## src/rtl/pipe_pkg.sv

```systemverilog
// Shared definitions for the pipeline hazard/stall controller and its helpers.
package pipe_pkg;

    localparam int unsigned OP_W  = 6;
    localparam int unsigned REG_W = 5;
    localparam int unsigned CNT_W = 3;

    localparam logic [OP_W-1:0] OP_RTYPE = 6'h00;
    localparam logic [OP_W-1:0] OP_BEQ   = 6'h04;
    localparam logic [OP_W-1:0] OP_BNE   = 6'h05;
    localparam logic [OP_W-1:0] OP_SW    = 6'h2B;
    localparam logic [OP_W-1:0] OP_LW    = 6'h23;

    typedef enum logic {
        ST_RUN   = 1'b0,
        ST_STALL = 1'b1
    } state_t;

    // True when the opcode reads rt as a source operand.
    function automatic logic uses_rt(input logic [OP_W-1:0] op);
        logic r;
        r = 1'b0;
        case (op)
            OP_RTYPE, OP_BEQ, OP_BNE, OP_SW: r = 1'b1;
            default:                         r = 1'b0;
        endcase
        return r;
    endfunction

endpackage

```

## src/rtl/pipe_ctrl_hazard_detect.sv

```systemverilog
// Load-use hazard detection between the IF/ID instruction and a load in ID/EX.
// Ports: op_id/rs_id/rt_id (IF/ID fields), idex_memread/idex_rt (ID/EX load),
//        hz (1 when the IF/ID instruction consumes the load result).
module hazard_detect
    import pipe_pkg::*;
(
    input  logic [OP_W-1:0]  op_id,
    input  logic [REG_W-1:0] rs_id,
    input  logic [REG_W-1:0] rt_id,
    input  logic             idex_memread,
    input  logic [REG_W-1:0] idex_rt,
    output logic             hz
);

    // $zero is never a real dependency.
    always_comb begin
        hz = idex_memread && (idex_rt != '0) &&
             ((idex_rt == rs_id) || ((idex_rt == rt_id) && uses_rt(op_id)));
    end

endmodule

```

## src/rtl/pipe_ctrl.sv

```systemverilog
// Hazard and stall controller for IF/ID and the PC: load-use stalls, taken
// branch flushes, memory freezes and a saturating lost-cycle counter.
// Ports: clk_PCTRL/rst_PCTRL (sync active-high reset); IF/ID fields op_id,
//        rs_id, rt_id; ID/EX load info idex_memread, idex_rt; events
//        branch_taken_ex, mem_busy, stat_clr; controls pc_we, ifid_we,
//        ifid_flush, idex_bubble, pipe_hold (combinational); busy_state;
//        stall_count (registered).
module pipe_ctrl
    import pipe_pkg::*;
#(
    parameter int unsigned LOAD_LAT = 1,
    parameter int unsigned STAT_W   = 16
) (
    input  logic              clk_PCTRL,
    input  logic              rst_PCTRL,
    input  logic [OP_W-1:0]   op_id,
    input  logic [REG_W-1:0]  rs_id,
    input  logic [REG_W-1:0]  rt_id,
    input  logic              idex_memread,
    input  logic [REG_W-1:0]  idex_rt,
    input  logic              branch_taken_ex,
    input  logic              mem_busy,
    input  logic              stat_clr,
    output logic              pc_we,
    output logic              ifid_we,
    output logic              ifid_flush,
    output logic              idex_bubble,
    output logic              pipe_hold,
    output logic              busy_state,
    output logic [STAT_W-1:0] stall_count
);

    state_t             state_q, state_d;
    logic [CNT_W-1:0]   cnt_q, cnt_d;
    logic [STAT_W-1:0]  stall_count_q;
    logic               hz;

    hazard_detect u_hazard_detect (
        .op_id        (op_id),
        .rs_id        (rs_id),
        .rt_id        (rt_id),
        .idex_memread (idex_memread),
        .idex_rt      (idex_rt),
        .hz           (hz)
    );

    // State and stall-counter registers.
    always_ff @(posedge clk_PCTRL) begin
        if (rst_PCTRL) begin
            state_q <= ST_RUN;
            cnt_q   <= '0;
        end else begin
            state_q <= state_d;
            cnt_q   <= cnt_d;
        end
    end

    // Next state: busy freezes everything, branch aborts, then stall sequencing.
    always_comb begin
        state_d = state_q;
        cnt_d   = cnt_q;
        if (mem_busy) begin
            state_d = state_q;
        end else if (branch_taken_ex) begin
            state_d = ST_RUN;
            cnt_d   = '0;
        end else if (state_q == ST_STALL) begin
            cnt_d = cnt_q - CNT_W'(1);
            if (cnt_q == CNT_W'(1)) begin
                state_d = ST_RUN;
            end
        end else if (hz && (LOAD_LAT > 1)) begin
            state_d = ST_STALL;
            cnt_d   = CNT_W'(LOAD_LAT - 1);
        end
    end

    // Control outputs act on the same-cycle edge.
    always_comb begin
        pc_we       = 1'b1;
        ifid_we     = 1'b1;
        ifid_flush  = 1'b0;
        idex_bubble = 1'b0;
        pipe_hold   = 1'b0;
        busy_state  = (state_q == ST_STALL);
        if (rst_PCTRL) begin
            pc_we       = 1'b0;
            ifid_we     = 1'b0;
            ifid_flush  = 1'b1;
            idex_bubble = 1'b1;
            busy_state  = 1'b0;
        end else if (mem_busy) begin
            pc_we     = 1'b0;
            ifid_we   = 1'b0;
            pipe_hold = 1'b1;
        end else if (branch_taken_ex) begin
            ifid_flush  = 1'b1;
            idex_bubble = 1'b1;
        end else if ((state_q == ST_STALL) || hz) begin
            pc_we       = 1'b0;
            ifid_we     = 1'b0;
            idex_bubble = 1'b1;
        end
    end

    // Lost-cycle counter; clear wins over the increment.
    always_ff @(posedge clk_PCTRL) begin
        if (rst_PCTRL || stat_clr) begin
            stall_count_q <= '0;
        end else if (!pc_we && (stall_count_q != '1)) begin
            stall_count_q <= stall_count_q + STAT_W'(1);
        end
    end

    assign stall_count = stall_count_q;

endmodule

```

## config.mk

```make
export PLATFORM = asap7
export DESIGN_NAME = pipe_ctrl
export DESIGN_NICKNAME = d
export VERILOG_FILES = /design/src/rtl/pipe_pkg.sv /design/src/rtl/pipe_ctrl_hazard_detect.sv /design/src/rtl/pipe_ctrl.sv
export SDC_FILE = /design/constraint.sdc
export NUM_CORES = 1
export LEC_CHECK = 0
export BUFFER_PORTS_ARGS = -buffer_cell BUFx2_ASAP7_75t_R
export CAP_MARGIN = 10
export CORE_AREA = 1.5 1.5 7.6 7.8
export CORNER = BC
export CTS_BUF_LIST = BUFx8_ASAP7_75t_R
export DETAILED_ROUTE_END_ITERATION = 10
export DIE_AREA = 0 0 9.1 9.3
export PLACE_DENSITY = 0.85
export SKIP_CTS_REPAIR_TIMING = 1
export SLEW_MARGIN = 20
export SYNTH_ARGS = -nofsm -noshare
export SYNTH_HDL_FRONTEND = slang
export SYNTH_SLANG_ARGS = --single-unit
```

## constraint.sdc

```tcl
# times in ps, capacitances in fF
create_clock -name clk_PCTRL -period 290 [get_ports clk_PCTRL]
set_input_delay 29 -clock clk_PCTRL [delete_from_list [all_inputs] [get_ports clk_PCTRL]]
set_output_delay 29 -clock clk_PCTRL [all_outputs]
set_load 2 [all_outputs]
```

==> flow_summary_export.csv, run 1 <==
group,metric,value,unit
die,fp.coreArea,35.9,µm²
route,drcViolationCount,0,
final_layout,n_antenna_cell,0,
die,chipHeight,9.30,µm
die,initial_utilization,0.528,
power,peakVddDrop,3.90,mV
route,firstDrtPassIters,3,
clock_tree,cts_made_buffers,3,
die,die_x,9.10,µm
clock_tree,clkSinkCount,20,
placement,post-dp-hpwl,330,µm
global_routing,grtUsageTotal,0.0567,
synthesis,synth.area.top_cells,"DFFHQNx1_ASAP7_75t_R 31%, XNOR2x2_ASAP7_75t_R 10%, INVx1_ASAP7_75t_R 5.5%, OA211x2_ASAP7_75t_R 4.9%, AND3x1_ASAP7_75t_R 4.6%",
route,ant_nets,0,
synthesis,synth_common_cells,"24 x INVx1_ASAP7_75t_R, 20 x DFFHQNx1_ASAP7_75t_R, 12 x XNOR2x2_ASAP7_75t_R, 10 x AND3x1_ASAP7_75t_R, 9 x NOR2x1_ASAP7_75t_R",
timing,achievable-frequency,3610,MHz
timing,clock-skew-final,1.26,ps
die,fp.dieArea,84.6,µm²
power,static-leakage-power,16.0,nW
setup_path,worst-setup-path-type,"register to register",
timing,timing_max_transition_violations_final,0,
route,route.detailed.vias_per_inst,6.01,
final_layout,fin_nets,227,
synthesis,syn-cell-area,19.0,µm²
die,pin_count,49,
clock_tree,clk_pin_slew,11,ps
synthesis,synth_nets,179,
placement,dp_slack,8.57,ps
setup_path,critical_path.startpoint_type,"register",
timing,tightest_pin_transition,74.7,ps
setup_path,delay_of_the_slowest_cell_on_the_worst_path,47,ps
clock_tree,clock_latency_on_the_worst_skew_pair,34,ps
clock_tree,cts_tree,"built",
synthesis,synth-warning-count,1,
timing,layout_worst_path_cycle_share,0.954,
synthesis,post_synth_inst_count,152,
flow_run,drv.max_cap_violation_count,0,
route,drt-wirelength-per-cell,1.59,µm
route,wirelength_routed,385,µm
synthesis,yosys_most_used_dff,"DFFHQNx1_ASAP7_75t_R",
route,routed-via-count,1455,
global_routing,grt_first_pass_wirelength,627,µm
route,detailedRoute.firstIterationViolations,20,
run_status,status,"finished clean",
die,num_rows,22,
clock_tree,cts_buffer_depth,2,
setup_path,crit_chain,"OR4x2 -> OR5x2 -> OR3x2 -> OA33x2 -> NAND2x1 -> OR4x1 -> AND3x1",
synthesis,synth_top_cell_by_area,"DFFHQNx1_ASAP7_75t_R",
timing,post-route-min-period,277,ps
synthesis,yosysTopAreaCellShare,0.307,
clock_tree,clockRootBuffer,"BUFx8_ASAP7_75t_R",
synthesis,synth-async-reset-ratio,0,
synthesis,sequential_share_of_the_synthesized_area,0.307,
setup_path,cpMaxStageDelayCell,"OR5x2_ASAP7_75t_R",
setup_path,critPathArrivalTime,303,ps
hold_path,hp-class,"input pin to register",
timing,rsz0062_at_grt,"false",
power,cellPowerDensity,9790,nW/µm²
setup_path,path_max_fanout,13,
setup_path,crit_required,316,ps
setup_path,critPathCaptureType,"register",
global_routing,largest_net_degree_at_the_start_of_global_routing,14,
timing,postLayoutSetupSlackWorst,13.3,ps
global_routing,number_of_global_route_vias_before_repair,1493,
synthesis,synth_seq_cells,20,
global_routing,gr-total-overflow,0,
timing,setup_total_negative_slack,0,ps
synthesis,yosysUniqueCellTypes,31,
placement,io_buffers,48,
synthesis,most_common_cell_in_the_synthesized_netlist,"INVx1_ASAP7_75t_R",
final_layout,post_route_cells_drive_above_1_share,0.510,
clock_tree,htree_levels,1,
final_layout,syn2layout_area_growth,25.3,%
timing,setup_viol,0,
synthesis,syn_area_per_cell,0.125,µm²
placement,routabilityCongestion,0.499,
timing,finalHoldViolations,0,
timing,max_slew_margin,0.767,
-- power by group --
group / switching (W) / internal [W]
registers: 0.000000813 / 0.000106
clock network: 0.0000329 / 0.0000470
logic: 0.0000207 / 0.0000256
-- per-stage QoR --
stage	instance area, µm²	power (W)	cells	hold WS [ps]	util
floorplan	19.0	0.000144	152	34.6	-
global placement	23.3	0.000156	239	38.3	0.648
detailed placement	23.3	0.000156	239	39.9	0.648
CTS	23.8	0.000234	242	16.1	0.662
global route	23.8	0.000239	242	16.1	0.662
finish	23.8	0.000233	242	16.3	0.662
-- cell families (layout without fill, tap and decap cells) --
logic type / after synthesis / count (layout) / synth area share
xor+xnor: 13 / 13 / 0.110
buf+inv: 31 / 77 / 0.0906
simple gates: 52 / 52 / 0.262
compound gates: 36 / 36 / 0.230
flops: 20 / 20 / 0.307
-- layout by cell type (no fill, tap or decap), types with 3 or more instances in the layout --
master | synthesis | layout
OR2x2_ASAP7_75t_R | 4 | 4
AND3x1_ASAP7_75t_R | 10 | 10
INVx1_ASAP7_75t_R | 24 | 24
XNOR2x2_ASAP7_75t_R | 12 | 12
BUFx2_ASAP7_75t_R | 4 | 48
OA211x2_ASAP7_75t_R | 8 | 8
BUFx8_ASAP7_75t_R | 0 | 3
AOI211x1_ASAP7_75t_R | 4 | 4
NOR2x1_ASAP7_75t_R | 9 | 9
OR4x1_ASAP7_75t_R | 4 | 4
AND2x2_ASAP7_75t_R | 5 | 5
NAND2x1_ASAP7_75t_R | 5 | 5
OR2x4_ASAP7_75t_R | 3 | 3
AO21x1_ASAP7_75t_R | 8 | 8
OA21x2_ASAP7_75t_R | 6 | 6
OAI21x1_ASAP7_75t_R | 5 | 5
DFFHQNx1_ASAP7_75t_R | 20 | 20
OR3x1_ASAP7_75t_R | 3 | 3
-- critical path: cells and delay by family, from the launching register on --
| family | cells | cell delay [ps] |
|---|---|---|
| flip-flops | 1 | 44 |
| AO/OA/AOI/OAI | 1 | 31 |
| AND/OR/NAND/NOR | 6 | 192 |
-- routing by layer --
metal / wire, µm / part of all wire / track usage
M7: 0 / 0 / 0
M6: 0 / 0 / 0
M5: 22 / 0.057 / 0.0247
M4: 51 / 0.13 / 0.0395
M3: 187 / 0.49 / 0.112
M2: 124 / 0.32 / 0.101
-- worst paths after layout --
| kind | slack, ps | startpoint | to | cells past startpoint |
|---|---|---|---|---|
| setup / recovery | 13 | stall_count[3]$_SDFFE_PP0P_ | stall_count[13]$_SDFFE_PP0P_ | 7 |
| hold / removal | 16 | mem_busy | state_q$_SDFFE_PP0N_ | 2 |
| setup reg to reg | 13 | stall_count[3]$_SDFFE_PP0P_ | stall_count[13]$_SDFFE_PP0P_ | 7 |
| hold reg to reg | 41 | stall_count[15]$_SDFFE_PP0P_ | stall_count[15]$_SDFFE_PP0P_ | 1 |
-- cell type report --
| cell class | instances | area, µm² |
|---|---|---|
| fillers | 184 | 12.1 |
| multi-input cells | 101 | 11.4 |
| clock buffers | 3 | 0.525 |
| flip-flops and latches | 20 | 5.83 |
| inverters | 24 | 1.05 |
| well taps | 44 | 1.28 |
| repair buffers | 50 | 3.67 |
-- state kept, by name, summed over array words and instances (netlist names) --
| name | cells |
|---|---|
| cnt_q | 3 |
| stall_count | 16 |
| state_q | 1 |
(Power assumes the default switching activity.)
==> run 2, diff against run 1 <==
--- a/config.mk
+++ b/config.mk
@@ -7,12 +7,12 @@
 export LEC_CHECK = 0
 export BUFFER_PORTS_ARGS = -buffer_cell BUFx2_ASAP7_75t_R
 export CAP_MARGIN = 10
-export CORE_AREA = 1.5 1.5 7.6 7.8
+export CORE_AREA = 1.5 1.5 8.8 6.9
 export CORNER = BC
 export CTS_BUF_LIST = BUFx8_ASAP7_75t_R
 export DETAILED_ROUTE_END_ITERATION = 10
-export DIE_AREA = 0 0 9.1 9.3
-export PLACE_DENSITY = 0.85
+export DIE_AREA = 0 0 10.3 8.4
+export PLACE_DENSITY = 0.84
 export SKIP_CTS_REPAIR_TIMING = 1
 export SLEW_MARGIN = 20
 export SYNTH_ARGS = -nofsm -noshare
==> flow_summary_export.csv, run 2 (same netlist as run 1, synthesis figures left out) <==
group,metric,value,unit
run_status,status,"finished clean",
route,routed-via-count,1456,
route,firstDrtPassIters,3,
power,clock_power_share,0.358,
global_routing,largest_net_degree_at_the_start_of_global_routing,14,
timing,layout_worst_path_cycle_share,0.923,
placement,placed_cells,231,
setup_path,critical_path.startpoint_type,"register",
timing,tightest_pin_transition,60.8,ps
final_layout,fill_cells,208,
route,wl_m3,183,µm
setup_path,worstReg2RegEnd,"stall_count[13]$_SDFFE_PP0P_",
die,num_rows,19,
route,drt-wirelength-per-cell,1.69,µm
global_routing,grtUsageTotal,0.0576,
die,initial_utilization,0.511,
final_layout,post_route_cells_drive_above_1_share,0.513,
setup_path,critPathArrivalTime,294,ps
power,cellPowerDensity,10100,nW/µm²
final_layout,fin_nets,225,
global_routing,grt_first_pass_wirelength,666,µm
setup_path,worst-setup-path-type,"register to register",
setup_path,r2r_slack,22,ps
clock_tree,cts_tree,"built",
hold_path,hp-class,"input pin to register",
power,seqPwrFrac,0.450,
final_layout,largest_register_ff_count,16,
die,fp.dieArea,86.5,µm²
final_layout,mostFrequentLayoutCell,"BUFx2_ASAP7_75t_R",
die,pin_count,49,
power,peakVddDrop,4.07,mV
clock_tree,clockRootBuffer,"BUFx8_ASAP7_75t_R",
power,power_switching,0.0000583,W
timing,post-route-min-period,268,ps
setup_path,path_max_fanout,13,
timing,setup_viol,0,
die,die_x,10.3,µm
route,drcViolationCount,0,
placement,io_buffers,48,
route,detail_route.wirelength.m2,141,µm
final_layout,layout_common_cells,"48 x BUFx2_ASAP7_75t_R, 24 x INVx1_ASAP7_75t_R, 20 x DFFHQNx1_ASAP7_75t_R, 12 x XNOR2x2_ASAP7_75t_R, 10 x AND3x1_ASAP7_75t_R",
clock_tree,cts_made_buffers,3,
final_layout,syn2layout_area_growth,24.2,%
setup_path,critPathCaptureType,"register",
global_routing,gr-total-overflow,0,
route,route.detailed.vias_per_inst,6.20,
route,detailedRoute.firstIterationViolations,16,
die,fp.coreArea,37.1,µm²
clock_tree,cts_buffer_depth,2,
power,static-leakage-power,15.8,nW
final_layout,final_non_filler_cell_total,235,
timing,finalHoldViolations,0,
setup_path,ff2ff_path_depth,7,
power,sw_frac_of_total,0.245,
placement,routabilityCongestion,0.509,
timing,setup_total_negative_slack,0,ps
flow_run,drv.max_cap_violation_count,0,
timing,clock-skew-final,1.31,ps
final_layout,multi_input_area,11.5,µm²
route,wirelength_routed,397,µm
setup_path,crit_required,317,ps
die,chipHeight,8.40,µm
clock_tree,clkSinkCount,20,
global_routing,number_of_global_route_vias_before_repair,1516,
power,p_int,0.000180,W
clock_tree,htree_levels,1,
timing,achievable-frequency,3740,MHz
clock_tree,clk_pin_slew,12,ps
final_layout,layout.area.seq,5.83,µm²
placement,post-dp-hpwl,342,µm
power,combPwrFrac,0.192,
setup_path,rr_startpoint,"stall_count[1]$_SDFFE_PP0P_",
setup_path,critPathLaunch,"stall_count[1]$_SDFFE_PP0P_",
clock_tree,clock_latency_on_the_worst_skew_pair,34,ps
timing,timing_max_transition_violations_final,0,
route,m4RoutedLength,53,µm
setup_path,setup.worst_path.end,"stall_count[13]$_SDFFE_PP0P_",
timing,max_slew_margin,0.810,
final_layout,n_antenna_cell,0,
route,ant_nets,0,
timing,rsz0062_at_grt,"false",
-- run 2: cell types whose count changed in the layout (fill, tap and decap cells not counted) --
cell | previous run | this run
NAND2x2_ASAP7_75t_R | 0 | 1
BUFx3_ASAP7_75t_R | 2 | 0
INVx3_ASAP7_75t_R | 0 | 1
NAND2x1_ASAP7_75t_R | 5 | 4
-- run 2: power groups by stage --
stage / registers, W / clock network [W] / logic (W)
finish: 0.000107 / 0.0000853 / 0.0000456
CTS: 0.000107 / 0.0000857 / 0.0000455
floorplan: 0.000110 / 0 / 0.0000340
global placement: 0.000110 / 0 / 0.0000446
global route: 0.000107 / 0.0000884 / 0.0000474
detailed placement: 0.000110 / 0 / 0.0000454
-- run 2: layer usage --
metal,GRT usage,vias to the layer above,share of wire
M1,-,604,-
M2,0.109,734,0.36
M3,0.119,90,0.46
M4,0.0354,26,0.13
M5,0.0176,2,0.048
M6,0,0,0
M7,0,-,0
-- run 2: worst min-delay path by stage --
stage	depth (start not counted)	from	end	slack, ps
after floorplan	1	mem_busy	state_q$_SDFFE_PP0N_	35
after global placement	1	stall_count[15]$_SDFFE_PP0P_	stall_count[15]$_SDFFE_PP0P_	39
after detailed placement	1	stall_count[15]$_SDFFE_PP0P_	stall_count[15]$_SDFFE_PP0P_	40
after CTS	2	mem_busy	state_q$_SDFFE_PP0N_	16
after global routing	2	mem_busy	state_q$_SDFFE_PP0N_	16
final	2	mem_busy	state_q$_SDFFE_PP0N_	16
-- run 2: stage by stage --
| step | util | hold WS (ps) | setup slack [ps] | power (W) | area [µm²] |
|---|---|---|---|---|---|
| final | 0.635 | 16.1 | 22.4 | 0.000238 | 23.6 |
| after global routing | 0.635 | 16.2 | 14.8 | 0.000243 | 23.6 |
| after CTS | 0.634 | 16.0 | 10.5 | 0.000238 | 23.5 |
| after detailed placement | 0.617 | 39.9 | 5.76 | 0.000156 | 22.9 |
| after global placement | 0.617 | 38.7 | 9.49 | 0.000155 | 22.9 |
| after floorplan | - | 34.6 | 24.9 | 0.000144 | 19.0 |
-- run 2: area by class of cell --
type | count | share of cell area
clock inverters | 1 | 0.00309
well taps | 38 | 0.0470
repair buffers | 48 | 0.148
clock buffers | 3 | 0.0223
inverters | 24 | 0.0445
flip-flops and latches | 20 | 0.247
multi-input cells | 101 | 0.487
-- run 2: critical path, stage by stage, from the launching register on --
cell                  delay (ps)
DFFHQNx1_ASAP7_75t_R          45
OR4x2_ASAP7_75t_R             39
OR5x2_ASAP7_75t_R             47
OR3x2_ASAP7_75t_R             31
OA33x2_ASAP7_75t_R            33
NAND2x2_ASAP7_75t_R           24
OR4x1_ASAP7_75t_R             18
AND3x1_ASAP7_75t_R            18
==> run 3, diff against run 2 <==
--- a/config.mk
+++ b/config.mk
@@ -7,12 +7,12 @@
 export LEC_CHECK = 0
 export BUFFER_PORTS_ARGS = -buffer_cell BUFx2_ASAP7_75t_R
 export CAP_MARGIN = 10
-export CORE_AREA = 1.5 1.5 8.8 6.9
+export CORE_AREA = 1.5 1.5 9.6 7.4
 export CORNER = BC
 export CTS_BUF_LIST = BUFx8_ASAP7_75t_R
 export DETAILED_ROUTE_END_ITERATION = 10
-export DIE_AREA = 0 0 10.3 8.4
-export PLACE_DENSITY = 0.84
+export DIE_AREA = 0 0 11.1 8.9
+export PLACE_DENSITY = 0.72
 export SKIP_CTS_REPAIR_TIMING = 1
 export SLEW_MARGIN = 20
 export SYNTH_ARGS = -nofsm -noshare
==> flow_summary_export.csv, run 3 (same netlist as run 1, synthesis figures left out) <==
group,metric,value,unit
run_status,status,"finished clean",
timing,post-route-min-period,272,ps
timing,tightest_pin_transition,76.2,ps
power,power_switching,0.0000546,W
timing,rsz0062_at_grt,"false",
timing,clock-skew-final,1.37,ps
die,die_x,11.1,µm
route,routed-via-count,1434,
setup_path,critPathArrivalTime,299,ps
die,initial_utilization,0.416,
clock_tree,clk_pin_slew,11,ps
timing,timing_max_transition_violations_final,0,
setup_path,cpMaxStageDelayCell,"DFFHQNx1_ASAP7_75t_R",
placement,io_buffers,48,
placement,routabilityCongestion,0.498,
placement,placed_cells,236,
timing,setup_total_negative_slack,0,ps
setup_path,cp.buffers_inverters,0,
final_layout,fin_nets,226,
global_routing,number_of_global_route_vias_before_repair,1359,
setup_path,crit_required,317,ps
die,pin_count,49,
route,wirelength_routed,368,µm
global_routing,grtUsageTotal,0.0456,
power,total_power,0.000248,W
final_layout,post_route_cells_drive_above_1_share,0.510,
clock_tree,cts_tree,"built",
placement,dp_slack,13.9,ps
timing,finalHoldViolations,0,
setup_path,critical_path.startpoint_type,"register",
final_layout,final_non_filler_cell_total,240,
hold_path,hold-path-cell-count,2,
timing,setup_viol,0,
setup_path,ff2ff_path_depth,7,
die,fp.dieArea,98.8,µm²
global_routing,largest_net_degree_at_the_start_of_global_routing,14,
route,drt-wirelength-per-cell,1.53,µm
power,p_int,0.000193,W
setup_path,critPathCaptureType,"register",
die,fp.coreArea,45.6,µm²
power,cellPowerDensity,10400,nW/µm²
power,sw_frac_of_total,0.220,
final_layout,mostFrequentLayoutCell,"BUFx2_ASAP7_75t_R",
route,ant_nets,0,
flow_run,drv.max_cap_violation_count,0,
clock_tree,clkSinkCount,20,
setup_path,path_max_fanout,13,
setup_path,delay_of_the_slowest_cell_on_the_worst_path,45,ps
power,combPwrFrac,0.181,
setup_path,critical_path_depth,7,
setup_path,crit_family,"simple AND/OR/NAND/NOR gates",
final_layout,syn2layout_area_growth,25.5,%
power,clock_power_share,0.386,
placement,post-dp-hpwl,314,µm
power,peakVddDrop,3.91,mV
hold_path,hp-class,"input pin to register",
global_routing,grt_first_pass_wirelength,592,µm
clock_tree,clockRootBuffer,"BUFx8_ASAP7_75t_R",
power,seqPwrFrac,0.432,
setup_path,crit_chain,"OR4x2 -> OR5x2 -> OR3x2 -> OA33x2 -> NAND2x1 -> OR4x1 -> AND3x1",
global_routing,gr-total-overflow,0,
route,drcViolationCount,0,
clock_tree,clock_latency_on_the_worst_skew_pair,34,ps
final_layout,largest_register_ff_count,16,
route,route.detailed.vias_per_inst,5.98,
setup_path,worst-setup-path-type,"register to register",
timing,max_slew_margin,0.762,
route,detailedRoute.firstIterationViolations,45,
power,static-leakage-power,16.0,nW
final_layout,layout_common_cells,"48 x BUFx2_ASAP7_75t_R, 24 x INVx1_ASAP7_75t_R, 20 x DFFHQNx1_ASAP7_75t_R, 12 x XNOR2x2_ASAP7_75t_R, 10 x AND3x1_ASAP7_75t_R",
clock_tree,cts_buffer_depth,2,
final_layout,fill_cells,231,
die,chipHeight,8.90,µm
clock_tree,cts_made_buffers,3,
timing,postLayoutSetupSlackWorst,17.9,ps
die,num_rows,21,
route,firstDrtPassIters,3,
final_layout,final_core_util,0.522,
timing,achievable-frequency,3680,MHz
final_layout,n_antenna_cell,0,
timing,layout_worst_path_cycle_share,0.938,
clock_tree,htree_levels,1,
## run 3: layout make-up
type / instances / area [µm²] / share of cell area
multi-input combinational: 101 / 11.4 / 0.480
sequential: 20 / 5.83 / 0.245
timing repair buffer: 49 / 3.59 / 0.151
tap: 42 / 1.22 / 0.0514
inverter: 24 / 1.05 / 0.0441
clock buffer: 4 / 0.700 / 0.0294
## run 3: stage by stage
step | area [µm²] | hold WS, ps
2_1_floorplan | 19.0 | 34.6
3_3_place_gp | 23.1 | 39.2
3_5_place_dp | 23.1 | 39.3
4_1_cts | 23.8 | 16.3
5_1_grt | 23.8 | 16.5
6_report | 23.8 | 16.9
## run 3: routing by layer
layer | vias to the layer above | wire, µm | GRT usage
M7 | - | 0 | 0
M6 | 0 | 0 | 0
M5 | 0 | 21 | 0.0199
M4 | 25 | 43 | 0.0297
M3 | 82 | 147 | 0.0743
M2 | 721 | 156 | 0.101
M1 | 606 | - | -
## run 3: power groups by stage
stage                     registers [W]   logic, W  clock network [W]
final                          0.000107  0.0000449          0.0000958
after global routing           0.000107  0.0000469           0.000100
after global placement         0.000110  0.0000450                  0
after floorplan                0.000110  0.0000340                  0
after detailed placement       0.000110  0.0000453                  0
after CTS                      0.000107  0.0000453          0.0000969
## run 3: path summary, 6_finish.rpt
check                          startpoint                           end  slack (ps)
min                              mem_busy          state_q$_SDFFE_PP0N_          17
min reg2reg  stall_count[15]$_SDFFE_PP0P_  stall_count[15]$_SDFFE_PP0P_          40
max           stall_count[0]$_SDFFE_PP0P_   stall_count[9]$_SDFFE_PP0P_          18
max reg2reg   stall_count[0]$_SDFFE_PP0P_   stall_count[9]$_SDFFE_PP0P_          18
## run 3: worst register-to-register path, stage delays in order, from the launching register on
cell,delay [ps]
DFFHQNx1_ASAP7_75t_R,45
OR4x2_ASAP7_75t_R,39
OR5x2_ASAP7_75t_R,41
OR3x2_ASAP7_75t_R,30
OA33x2_ASAP7_75t_R,31
NAND2x1_ASAP7_75t_R,38
OR4x1_ASAP7_75t_R,24
AND3x1_ASAP7_75t_R,18
